`src/rtl/cavlc_seq_ctrl.sv`:
```
// rtl/cavlc_seq_ctrl.sv - CAVLC encoder block sequencer with stage-to-packer pass-through
//
// Purpose:
//    Runs zigzag scan for MAX_COEFF cycles, latches the block statistics, then
//    walks coeff_token, t1 sign, levels, total_zeros and run_before, skipping
//    stages that carry no syntax for the block. The selected stage's words are
//    forwarded combinationally to the bitstream packer.
//
// Ports:
//    CLK, RST                 clock, asynchronous active-low reset
//    START                    start one block (accepted in IDLE only)
//    BUSY, DONE               not-idle level, end-of-block pulse
//    zigzag_en                high during the zigzag scan
//    total_coeff/trailing_ones/total_zeros   block statistics, latched in STATS
//    stage_en, mux_sel        one-hot stage enable and active stage index (7 = none)
//    stg_valid/code/len/last  word from the selected stage
//    stg_ready                word consumed this cycle
//    pk_valid/ready/code/len  word to the packer
//    err_count                sticky protocol/level-count error for the block

module cavlc_seq_ctrl #(
   parameter int MAX_COEFF = 16,
   parameter int CODE_W    = 16,
   parameter int LEN_W     = 5,
   parameter int CNT_W     = $clog2(MAX_COEFF + 1)
) (
   input  logic              CLK,
   input  logic              RST,
   input  logic              START,
   output logic              BUSY,
   output logic              DONE,
   output logic              zigzag_en,
   input  logic [CNT_W-1:0]  total_coeff,
   input  logic [1:0]        trailing_ones,
   input  logic [CNT_W-1:0]  total_zeros,
   output logic [4:0]        stage_en,
   input  logic              stg_valid,
   input  logic [CODE_W-1:0] stg_code,
   input  logic [LEN_W-1:0]  stg_len,
   input  logic              stg_last,
   output logic              stg_ready,
   output logic              pk_valid,
   input  logic              pk_ready,
   output logic [CODE_W-1:0] pk_code,
   output logic [LEN_W-1:0]  pk_len,
   output logic [2:0]        mux_sel,
   output logic              err_count
);

   typedef enum logic [3:0] {
      S_IDLE, S_ZIGZAG, S_STATS, S_CT, S_T1, S_LEV, S_TZ, S_RUN, S_FIN
   } state_t;

   state_t r_state;
   state_t w_next;

   logic [CNT_W-1:0] r_zz_cnt;
   logic [CNT_W-1:0] r_tc;
   logic [1:0]       r_t1;
   logic [CNT_W-1:0] r_tz;
   logic [CNT_W:0]   r_lev_cnt;
   logic             r_err;

   logic     w_stage;
   logic     w_xfer;
   logic     w_adv;
   logic     w_skip_t1;
   logic     w_skip_lev;
   logic     w_skip_tz;
   logic     w_skip_run;
   logic     w_zz_last;
   logic     w_lev_err;
   logic [CNT_W:0] w_lev_exp;
   logic [CNT_W:0] w_lev_next;
   state_t   w_after_ct;
   state_t   w_after_t1;
   state_t   w_after_lev;
   state_t   w_after_tz;

   assign w_stage = (r_state == S_CT) || (r_state == S_T1) || (r_state == S_LEV) ||
                    (r_state == S_TZ) || (r_state == S_RUN);
   assign w_xfer  = stg_valid && stg_ready;
   assign w_adv   = w_xfer && stg_last;

   assign w_zz_last  = (r_zz_cnt == CNT_W'(MAX_COEFF - 1));
   assign w_skip_t1  = (r_t1 == 2'd0);
   assign w_skip_lev = (r_tc == CNT_W'(r_t1));
   assign w_skip_tz  = (r_tc == '0) || (r_tc == CNT_W'(MAX_COEFF));
   assign w_skip_run = (r_tc <= CNT_W'(1)) || (r_tz == '0);

   // Successor chains: each stage falls through to the first non-skipped later stage.
   assign w_after_tz  = !w_skip_run ? S_RUN : S_FIN;
   assign w_after_lev = !w_skip_tz  ? S_TZ  : w_after_tz;
   assign w_after_t1  = !w_skip_lev ? S_LEV : w_after_lev;
   assign w_after_ct  = (r_tc == '0) ? S_FIN : (!w_skip_t1 ? S_T1 : w_after_t1);

   // Level words expected = tc - t1; the counter saturates so a runaway stage cannot wrap it.
   assign w_lev_exp  = {1'b0, r_tc} - (CNT_W + 1)'(r_t1);
   assign w_lev_next = (r_lev_cnt == '1) ? r_lev_cnt : r_lev_cnt + 1'b1;
   assign w_lev_err  = (stg_last && (w_lev_next != w_lev_exp)) || (w_lev_next > w_lev_exp);

   always_ff @(posedge CLK or negedge RST) begin
      if (!RST) begin
         r_state <= S_IDLE;
      end else begin
         r_state <= w_next;
      end
   end

   always_comb begin
      w_next = r_state;
      case (r_state)
         S_IDLE:   if (START) w_next = S_ZIGZAG;
         S_ZIGZAG: if (w_zz_last) w_next = S_STATS;
         S_STATS:  w_next = S_CT;
         S_CT:     if (w_adv) w_next = w_after_ct;
         S_T1:     if (w_adv) w_next = w_after_t1;
         S_LEV:    if (w_adv) w_next = w_after_lev;
         S_TZ:     if (w_adv) w_next = w_after_tz;
         S_RUN:    if (w_adv) w_next = S_FIN;
         S_FIN:    w_next = S_IDLE;
         default:  w_next = S_IDLE;
      endcase
   end

   always_ff @(posedge CLK or negedge RST) begin
      if (!RST) begin
         r_zz_cnt  <= '0;
         r_tc      <= '0;
         r_t1      <= '0;
         r_tz      <= '0;
         r_lev_cnt <= '0;
         r_err     <= 1'b0;
      end else begin
         if ((r_state == S_IDLE) && START) begin
            r_zz_cnt  <= '0;
            r_lev_cnt <= '0;
            r_err     <= 1'b0;
         end
         if (r_state == S_ZIGZAG) begin
            r_zz_cnt <= w_zz_last ? '0 : r_zz_cnt + 1'b1;
         end
         if (r_state == S_STATS) begin
            r_tc <= total_coeff;
            r_t1 <= trailing_ones;
            r_tz <= total_zeros;
         end
         if ((r_state == S_LEV) && w_xfer) begin
            r_lev_cnt <= w_lev_next;
            if (w_lev_err) r_err <= 1'b1;
         end
         // CT and TZ carry exactly one word; an extra word is flagged but tolerated.
         if (((r_state == S_CT) || (r_state == S_TZ)) && w_xfer && !stg_last) begin
            r_err <= 1'b1;
         end
      end
   end

   always_comb begin
      BUSY      = (r_state != S_IDLE);
      DONE      = (r_state == S_FIN);
      zigzag_en = (r_state == S_ZIGZAG);
      err_count = r_err;
      stage_en  = 5'b0;
      mux_sel   = 3'd7;
      case (r_state)
         S_CT:    begin stage_en = 5'b00001; mux_sel = 3'd0; end
         S_T1:    begin stage_en = 5'b00010; mux_sel = 3'd1; end
         S_LEV:   begin stage_en = 5'b00100; mux_sel = 3'd2; end
         S_TZ:    begin stage_en = 5'b01000; mux_sel = 3'd3; end
         S_RUN:   begin stage_en = 5'b10000; mux_sel = 3'd4; end
         default: begin stage_en = 5'b0;     mux_sel = 3'd7; end
      endcase
      // Zero-length words are swallowed here and never reach the packer.
      pk_valid  = w_stage && stg_valid && (stg_len != '0);
      pk_code   = w_stage ? stg_code : '0;
      pk_len    = w_stage ? stg_len  : '0;
      stg_ready = w_stage && stg_valid && (pk_ready || (stg_len == '0));
   end

endmodule
```
`config.mk`:
```
export PLATFORM = ihp-sg13g2
export DESIGN_NAME = cavlc_seq_ctrl
export DESIGN_NICKNAME = d
export VERILOG_FILES = /design/src/rtl/cavlc_seq_ctrl.sv
export SDC_FILE = /design/constraint.sdc
export NUM_CORES = 1
export LEC_CHECK = 0
export BUFFER_PORTS_ARGS = -buffer_cell sg13g2_buf_1
export CORE_UTILIZATION = 57
export DETAILED_ROUTE_END_ITERATION = 12
export PLACE_DENSITY = 0.84
export SLEW_MARGIN = 20
export SYNTH_ARGS = -nofsm -noshare
export SYNTH_HDL_FRONTEND = slang
export SYNTH_SLANG_ARGS = --single-unit
```
`constraint.sdc`:
```
create_clock -name CLK -period 1.8 [get_ports CLK]
set_input_delay 0 -clock CLK [delete_from_list [all_inputs] [get_ports CLK]]
set_output_delay 0 -clock CLK [all_outputs]
set_load 0.02 [all_outputs]
```
==> results.md, run 1 <==
- Critical Path Fanout Max: 8
- Die width: 115 um
- Sequential area share after synthesis: 37.6%
- Tcrit/Tclk final: 83.4%
- Worst slew pin tran: 333 ps
- Port buffer count: 73
- DIE HEIGHT: 115 um
- Critical path required time: 1800 ps
- Post-synth top area cell: dfrbpq_1
- Total gr overflow: 0
- CP top delay family: buffers and inverters
- WHS: 12.2 ps
- Worst Path Buf+Inv: 5
- RSZ-0062 raised after global routing: false
- Max-slew violation count: 0
- Fill count: 289
- Post-Place Setup Slack: 440 ps
- Initial antenna violation count: 0
- GRT Total Usage: 8.37%
- Peak supply drop: 0.0115 V
- Top cell type's share of synthesized area: 37.6%
- Max-fanout violation count: 0
- Worst skew pair latency: 200 ps
- Hold WC Path Type: primary input to register
- Top cells by instance count after synthesis: and2_1, dfrbpq_1, o21ai_1
- Power Density: 747 nW/um^2
- Drt drc: 0
- Critical path class: register to output pin
- Relative slew margins: 86.7%
- Overall routed net length: 7910 um
- Clock Tree Root: buf_4
- CP startpoint: r_state[1]
- Clock-pin slew on the worst setup and hold paths: 50 ps
- CP peak stage delay: 280 ps
- Avg Cell Area, Syn: 14.4 um^2
- Main synth FF type: dfrbpq_1
- Antenna diodes: 0
- Global-route wire length before repair: 12400 um
- Core area: 6020 um^2
- Worst min-delay path startpoint: total_coeff[2]
- Crit path max-delay cell type: dfrbpq_1
- F_max: 666 MHz
- Worst r2r src: r_t1[0]
- 1st-iter DRT viols: 149
- Fin worst setup slack: 298 ps
- Type of origin of the critical path: register
- Postcts setup bufs: 0
- Number of synthesis warnings: 1
- Flops & latches, synth: 28
- Cts bufs inserted: 5
- Final setup fails: 0
- Netlist cell types: 33
- Minimum clock period: 1500 ps
- Worst path arrival time: 1500 ps
- Syn nets: 293
- Setup TNS: 0 ps
- CTS hold repair buffers: 10
- Cts repair resizes: 0
- Tapcells: 0
- CTS Buffer Depth: 2
- Vias in the first global route: 2004
- Vias/cell: 6.05
- Worst clock skew: 9.67 ps
- Vias: 2104
- DRT Pass-1 Iters: 7
- Outcome: completed
- Finished Layout Cells: 348
- DP Cell Count: 332
- Hold Violations, Final: 0
- Initial Utilization: 60.5%
- Antenna violation net count after detailed routing: 0
- Largest net degree at the start of global routing: 9
- # IOs: 74
- CTS sink cnt: 28
- Top cell by count, worst path: buf_1
- Max Cap Violations: 0
- CTS tree: built
- Top post-synthesis cells by area: dfrbpq_1, and2_1, mux2_1
- Die area: 13200 um^2
- CTS H-tree depth: 2
- Core Rows: 20
- Area growth, synth to finish: 20.8%
- Post-synthesis cell area: 3650 um^2
- Final #Nets: 389
- P_leak: 125 nW
- DP HPWL: 6570 um
- Worst setup EP type: output pin
- Synth Instances: 254
- RePlAce Congestion: 0.511
- Routed wire per std cell: 22.7 um
- Layout cell share with drive strength beyond 1: 4.02%
- Critical-path cell list: nand2_2 > a21oi_2 > buf_1 > buf_1 > buf_1 > buf_1 > and2_1 > buf_1
## where the power goes
group / switching, mW / internal, mW / total (mW)
Sequential: 0.211 / 1.19 / 1.41
Combinational: 0.953 / 0.706 / 1.66
Clock: 0.121 / 0.103 / 0.224
Total: 1.29 / 2.00 / 3.29
## flip-flops by register name (all words and copies together), names as in the netlist
signal,flops
err_count,1
r_lev_cnt,6
r_state,4
r_t1,2
r_tc,5
r_tz,5
r_zz_cnt,5
## worst paths after layout
path,cells after the start,slack (ps),end
min reg2reg,1,290,r_zz_cnt[4]
max,8,300,pk_code[11]
min in group asynchronous,1,50,r_state[0]
max in group asynchronous,3,1280,r_lev_cnt[4]
min,2,10,r_tc[2]
max reg2reg,7,410,err_count
## per-layer routing
metal	vias to the layer above	routed length (um)	part of all wire, %	GRT usage (%)
Metal1	1106	-	-	-
Metal2	919	4270	54	22.5
Metal4	0	378	4.8	0
Metal3	79	3270	41	12.2
Metal5	-	0	0	0
## cell type report
| class | count | area, um^2 | area share [%] |
|---|---|---|---|
| inverter | 16 | 88.9 | 2.02 |
| multi-input combinational | 199 | 2050 | 46.5 |
| timing repair buffer | 100 | 826 | 18.7 |
| clock buffer | 5 | 72.6 | 1.65 |
| sequential | 28 | 1370 | 31.1 |
## layout by cell type, fill, tap and decap left out, types with 2 or more instances in the layout
cell type      synthesis  layout
nand3_1               16      16
inv_1                 15      15
o21ai_1               24      24
and2_1                28      28
nand2b_1               9       9
buf_4                  1       5
nand2_1               14      14
nand3b_1               2       2
a22oi_1                3       3
nor2b_1                5       5
a21oi_1               21      21
buf_1                  5      89
a221oi_1               6       6
mux2_1                13      13
dfrbpq_1              28      28
nor2_1                14      14
nor3_1                 8       8
xor2_1                 3       3
xnor2_1                5       5
nand2_2                3       3
nor4_1                 7       7
a21o_1                 6       6
dlygate4sd3_1          0      11
nand4_1                5       5
## through the flow
stage	power, mW	util [%]	instance area [um^2]
final	3.29	73.1	4410
after global routing	3.51	73.1	4410
after CTS	3.29	72.9	4390
after detailed placement	3.06	68.9	4150
after global placement	3.01	68.9	4150
after floorplan	2.65	-	3650
## kinds of logic after synthesis
kind of cell	count (synthesis)	share of synthesized area, %
AO/OA/AOI/OAI	61	17.0
XOR/XNOR	8	3.18
buffers and inverters	27	6.27
flip-flops	28	37.6
multiplexers	13	6.47
AND/OR/NAND/NOR	117	29.5
No activity file was read; power rests on OpenSTA's default activity.
==> run 2: changes to the inputs <==
- CORE_UTILIZATION: 57 -> 47
- PLACE_DENSITY: 0.84 -> 0.73
- clock period: 1.8 -> 1.3 ns (I/O delays scaled with it)
==> results.md, run 2 (synthesis gave the netlist of run 1 again) <==
- Outcome: completed
- Peak supply drop: 0.00962 V (-16%)
- Largest register FFs: 6 (unchanged)
- P_leak: 179 nW (+43%)
- CTS H-tree depth: 2 (unchanged)
- Final Cell Area: 4780 um^2 (+8.6%)
- Area of the multi-input gates: 2080 um^2 (+1.4%)
- Critical-path cell list: buf_1 > o21ai_1 > a221oi_1 > and2_2 > a221oi_1 > nor4_2 > or4_1
- Commonest non-fill, non-tap cell in the layout: buf_1
- DRT Pass-1 Iters: 4 (-3)
- Hold Violations, Final: 0 (unchanged)
- CTS sink cnt: 28 (unchanged)
- Hold WC Path Type: primary input to async pin
- Worst slew pin tran: 310 ps (-22.9 ps)
- Critical path class: register to register
- # IOs: 74 (unchanged)
- WHS: 110 ps (+98.1 ps)
- RePlAce Congestion: 0.627 (+23%)
- Crit path max-delay cell type: dfrbpq_1
- DIE HEIGHT: 123 um (+7.0%)
- Final #Nets: 428 (+10%)
- Reg-to-Reg End: err_count
- Overall routed net length: 8630 um (+9.0%)
- Final setup fails: 0 (unchanged)
- Fill count: 398 (+38%)
- Minimum clock period: 1220 ps
- Routed wire per std cell: 22.3 um (-2.0%)
- Slack of the worst reg-to-reg path: 80 ps (-330 ps)
- 1st-iter DRT viols: 124 (-17%)
- Fin worst setup slack: 75.7 ps (-223 ps)
- Initial antenna violation count: 0 (unchanged)
- Critical path required time: 1390 ps (-410 ps)
- Largest Register: r_lev_cnt
- Worst r2r src: r_lev_cnt[1]
- Register Area: 1380 um^2 (+0.93%)
- Die width: 123 um (+7.0%)
- Critical Path Fanout Max: 8 (unchanged)
- Max-fanout violation count: 0 (unchanged)
- Total gr overflow: 0 (unchanged)
- F_max: 817 MHz
- Reg2reg path depth: 7 (unchanged)
- Tapcells: 0 (unchanged)
- Clock Tree Root: buf_4
- Post-DP Area: 4390 um^2 (+5.7%)
- Worst path arrival time: 1310 ps (-190 ps)
- Worst clock skew: 7.53 ps (-2.14 ps)
- Relative slew margins: 87.6% (+0.91 points)
- DP HPWL: 6980 um (+6.1%)
- CP peak stage delay: 200 ps (-80 ps)
- Post-Place Setup Slack: 14.0 ps (-426 ps)
- Worst setup EP type: register
- Port buffer count: 73 (unchanged)
- Core Rows: 22 (+10%)
- Tcrit/Tclk final: 94.2%
- Vias in the first global route: 2139 (+6.7%)
- Worst skew pair latency: 200 ps (about the same)
- CTS tree: built
- Type of origin of the critical path: register
- Core area: 7260 um^2 (+21%)
- Vias: 2198 (+4.5%)
- Area growth, synth to finish: 31.2%
- Global-route wire length before repair: 13700 um (+10%)
- RSZ-0062 raised after global routing: true
- Antenna violation net count after detailed routing: 0 (unchanged)
- Clock-pin slew on the worst setup and hold paths: 60 ps (about the same)
- Top cell by count, worst path: a221oi_1
- Drt drc: 0 (unchanged)
- Initial Utilization: 50.2% (-10 points)
- Max Cap Violations: 0 (unchanged)
- GRT Total Usage: 7.81% (-0.56 points)
- Most frequent cells in the layout: buf_1, and2_1, o21ai_1, dfrbpq_1, a21oi_1
- CP top delay family: simple AND/OR/NAND/NOR gates
- Post-layout util: 65.9% (-7.3 points)
- CTS Buffer Depth: 2 (unchanged)
- Worst Path Buf+Inv: 1 (-4)
- Antenna diodes: 0 (unchanged)
- Largest net degree at the start of global routing: 9 (unchanged)
- Die area: 15100 um^2 (+15%)
- Layout cell share with drive strength beyond 1: 9.56% (+5.5 points)
- Max-slew violation count: 0 (unchanged)
- Vias/cell: 5.68 (-6.1%)
- Power Density: 1010 nW/um^2 (+36%)
- Cts bufs inserted: 5 (unchanged)
[run 2: cell count changes in the layout (fill, tap and decap cells not counted), sizes merged]
cell,previous run,this run
dlygate4sd3,11,13
buf,94,131
[run 2: layout make-up]
| cell class | instances | share of cell area (%) |
|---|---|---|
| multi-input cells | 199 | 43.4 |
| flip-flops and latches | 28 | 28.9 |
| repair buffers | 139 | 24.3 |
| inverters | 16 | 1.86 |
| clock buffers | 5 | 1.52 |
[run 2: per-stage QoR]
step / instances / setup TNS (ps) / power (mW)
floorplan: 254 / 0 / 3.67
global placement: 361 / 0 / 4.34
detailed placement: 361 / 0 / 4.37
CTS: 379 / 0 / 4.73
global route: 387 / -11.0 / 5.19
finish: 387 / 0 / 4.84
[run 2: where the power goes]
group / internal (mW) / switching, mW
clock network: 0.143 / 0.185
logic: 1.17 / 1.46
registers: 1.67 / 0.215
total: 2.99 / 1.86
[run 2: worst max path at each step]
stage / slack [ps] / cells after the start / start / endpoint
floorplan: 90 / 7 / r_state[3] / err_count
global placement: 70 / 7 / r_tc[1] / err_count
detailed placement: 10 / 7 / r_t1[1] / err_count
CTS: 10 / 7 / r_t1[1] / err_count
global route: -10 / 7 / r_t1[1] / err_count
finish: 80 / 7 / r_lev_cnt[1] / err_count
[run 2: repair_timing]
| action | 4_1_cts | 5_1_grt |
|---|---|---|
| cloned | 0 | 0 |
| setup buffers | 0 | 8 |
| pin swaps | 0 | 12 |
| resized for setup | 2 | 14 |
| hold buffers | 13 | 0 |
| setup endpoints to repair | 8 | 11 |
| endpoints found under the hold margin | 13 | 0 |
[run 2: worst reg2reg max path: stages (launching register included)]
cell and delay, ps:
dfrbpq_1 200, buf_1 140, o21ai_1 120, a221oi_1 90
and2_2 120, a221oi_1 170, nor4_2 80, or4_1 200
[run 2: layer usage]
| metal | vias to the layer above | part of all wire (%) | track usage, % | wire, um |
|---|---|---|---|---|
| Metal1 | 1187 | - | - | - |
| Metal2 | 973 | 54 | 20.0 | 4690 |
| Metal3 | 38 | 44 | 12.2 | 3770 |
| Metal4 | 0 | 1.9 | 0 | 165 |
| Metal5 | - | 0 | 0 | 0 |
==> run 3: changes to the inputs <==
- clock period: 1.3 -> 1.1 ns (I/O delays scaled with it)
==> results.md, run 3 (synthesis gave the netlist of run 1 again) <==
- Clock-pin slew on the worst setup and hold paths: 60 ps (about the same)
- Final Cell Area: 5990 um^2 (+25%)
- Finished Layout Cells: 470 (+21%)
- Failing checks: setup timing
- Port buffer count: 73 (unchanged)
- Slack of the worst reg-to-reg path: -170 ps (-240 ps)
- 1st-iter DRT viols: 240 (+94%)
- Hold WC Path Type: primary input to register
- Overall routed net length: 11700 um (+36%)
- Initial antenna violation count: 0 (unchanged)
- # IOs: 74 (unchanged)
- Antenna diodes: 0 (unchanged)
- Power Density: 1240 nW/um^2 (+22%)
- Tapcells: 0 (unchanged)
- Total gr overflow: 0 (unchanged)
- Vias: 2786 (+27%)
- Core Rows: 22 (unchanged)
- CTS tree: built
- DRT Pass-1 Iters: 4 (unchanged)
- Worst setup EP type: register
- Total power: 7.42 mW (+53%)
- Critical path class: register to register
- Max-slew violation count: 0 (unchanged)
- Max-fanout violation count: 0 (unchanged)
- Die width: 123 um (unchanged)
- Largest net degree at the start of global routing: 9 (unchanged)
- Largest register FFs: 6 (unchanged)
- Final #Nets: 509 (+19%)
- Die area: 15100 um^2 (unchanged)
- Vias in the first global route: 2472 (+16%)
- Commonest non-fill, non-tap cell in the layout: buf_1
- Vias/cell: 5.93 (+4.4%)
- Global-route wire length before repair: 16400 um (+20%)
- CTS sink cnt: 28 (unchanged)
- Core area: 7260 um^2 (unchanged)
- Max Cap Violations: 0 (unchanged)
- Layout cell share with drive strength beyond 1: 24.5% (+15 points)
- Post-layout util: 82.5% (+17 points)
- GRT Total Usage: 9.49% (+1.7 points)
- Worst slew pin tran: 227 ps (-83.1 ps)
- Drt drc: 0 (unchanged)
- CP peak stage delay: 210 ps (about the same)
- Type of origin of the critical path: register
- RSZ-0062 raised after global routing: true
- P_leak: 136 nW (-24%)
- CTS Buffer Depth: 2 (unchanged)
- Largest Register: r_lev_cnt
- Post-DP Area: 4800 um^2 (+9.4%)
- Critical-path cell list: buf_2 > nor2b_2 > a21oi_2 > o21ai_1 > nand2_1 > a221oi_1 > a21oi_1 > or4_1
- Crit path max-delay cell type: dfrbpq_2
- Relative slew margins: 90.9% (+3.3 points)
- Clock Tree Root: buf_4
- F_max: 790 MHz (-3.2%)
- Minimum clock period: 1270 ps (+41.0 ps)
- Fin worst setup slack: -165 ps (-241 ps)
- Routed wire per std cell: 25.0 um (+12%)
- Worst clock skew: 8.97 ps (+1.43 ps)
- RePlAce Congestion: 0.598 (-4.7%)
- Tcrit/Tclk final: 115% (+21 points)
- Most frequent cells in the layout: buf_1, buf_2, and2_1, buf_8, o21ai_1
- Cts bufs inserted: 5 (unchanged)
- Outcome: finished with violations
- CTS H-tree depth: 2 (unchanged)
- DIE HEIGHT: 123 um (unchanged)
- Hold Violations, Final: 0 (unchanged)
- Critical Path Fanout Max: 4 (-4)
- Final setup fails: 12 (+12)
- Worst path arrival time: 1360 ps (+50 ps)
- WHS: 38.3 ps (-72.1 ps)
- Peak supply drop: 0.0190 V (+98%)
- DP HPWL: 7860 um (+13%)
- Antenna violation net count after detailed routing: 0 (unchanged)
- Area growth, synth to finish: 64.3%
- Worst skew pair latency: 210 ps (about the same)
- DP Cell Count: 411 (+14%)
- Critical path required time: 1190 ps (-200 ps)
- Initial Utilization: 50.2% (unchanged)
## run 3: layout make-up
cell class,count,area (um^2)
timing repair buffer,220,2250
inverter,16,90.7
sequential,28,1390
fill,280,1270
clock buffer,7,87.1
multi-input combinational,199,2170
## run 3: path summary, 6_finish.rpt
kind,startpoint,end,depth (start not counted)
setup reg to reg,r_tc[1],err_count,8
max in group asynchronous,RST,r_zz_cnt[4],2
hold reg to reg,r_zz_cnt[4],r_zz_cnt[4],1
hold / removal,START,r_lev_cnt[4],2
setup / recovery,r_tc[1],err_count,8
min in group asynchronous,RST,r_zz_cnt[0],1
## run 3: repair_timing
item,in CTS,in global routing
gates resized for setup,49,56
pin swaps,20,38
setup buffers,18,22
endpoints found under the hold margin,12,0
endpoints found under the setup margin,34,42
hold buffers,12,0
## run 3: stage by stage
step | TNS (ps) | worst slack [ps]
finish | -808 | -165
global route | -2570 | -210
CTS | -205 | -87.5
detailed placement | -666 | -129
global placement | -391 | -93.3
floorplan | -175 | -64.3
## run 3: per-layer routing
| metal | up-vias | GRT usage (%) | wire, um |
|---|---|---|---|
| Metal5 | - | 0 | 0 |
| Metal4 | 0 | 0.642 | 952 |
| Metal3 | 148 | 13.5 | 4590 |
| Metal2 | 1286 | 25.5 | 6200 |
| Metal1 | 1352 | - | - |
## run 3: critical path, delay by kind of cell (launching register included)
kind,cells,cell delay [ps]
AO/OA/AOI/OAI,4,480
buffers and inverters,1,100
flip-flops,1,210
AND/OR/NAND/NOR,3,370
## run 3: power by group
part	internal, mW	total, mW	switching, mW
Clock	0.189	0.419	0.230
Sequential	1.98	2.22	0.240
Combinational	2.48	4.77	2.29
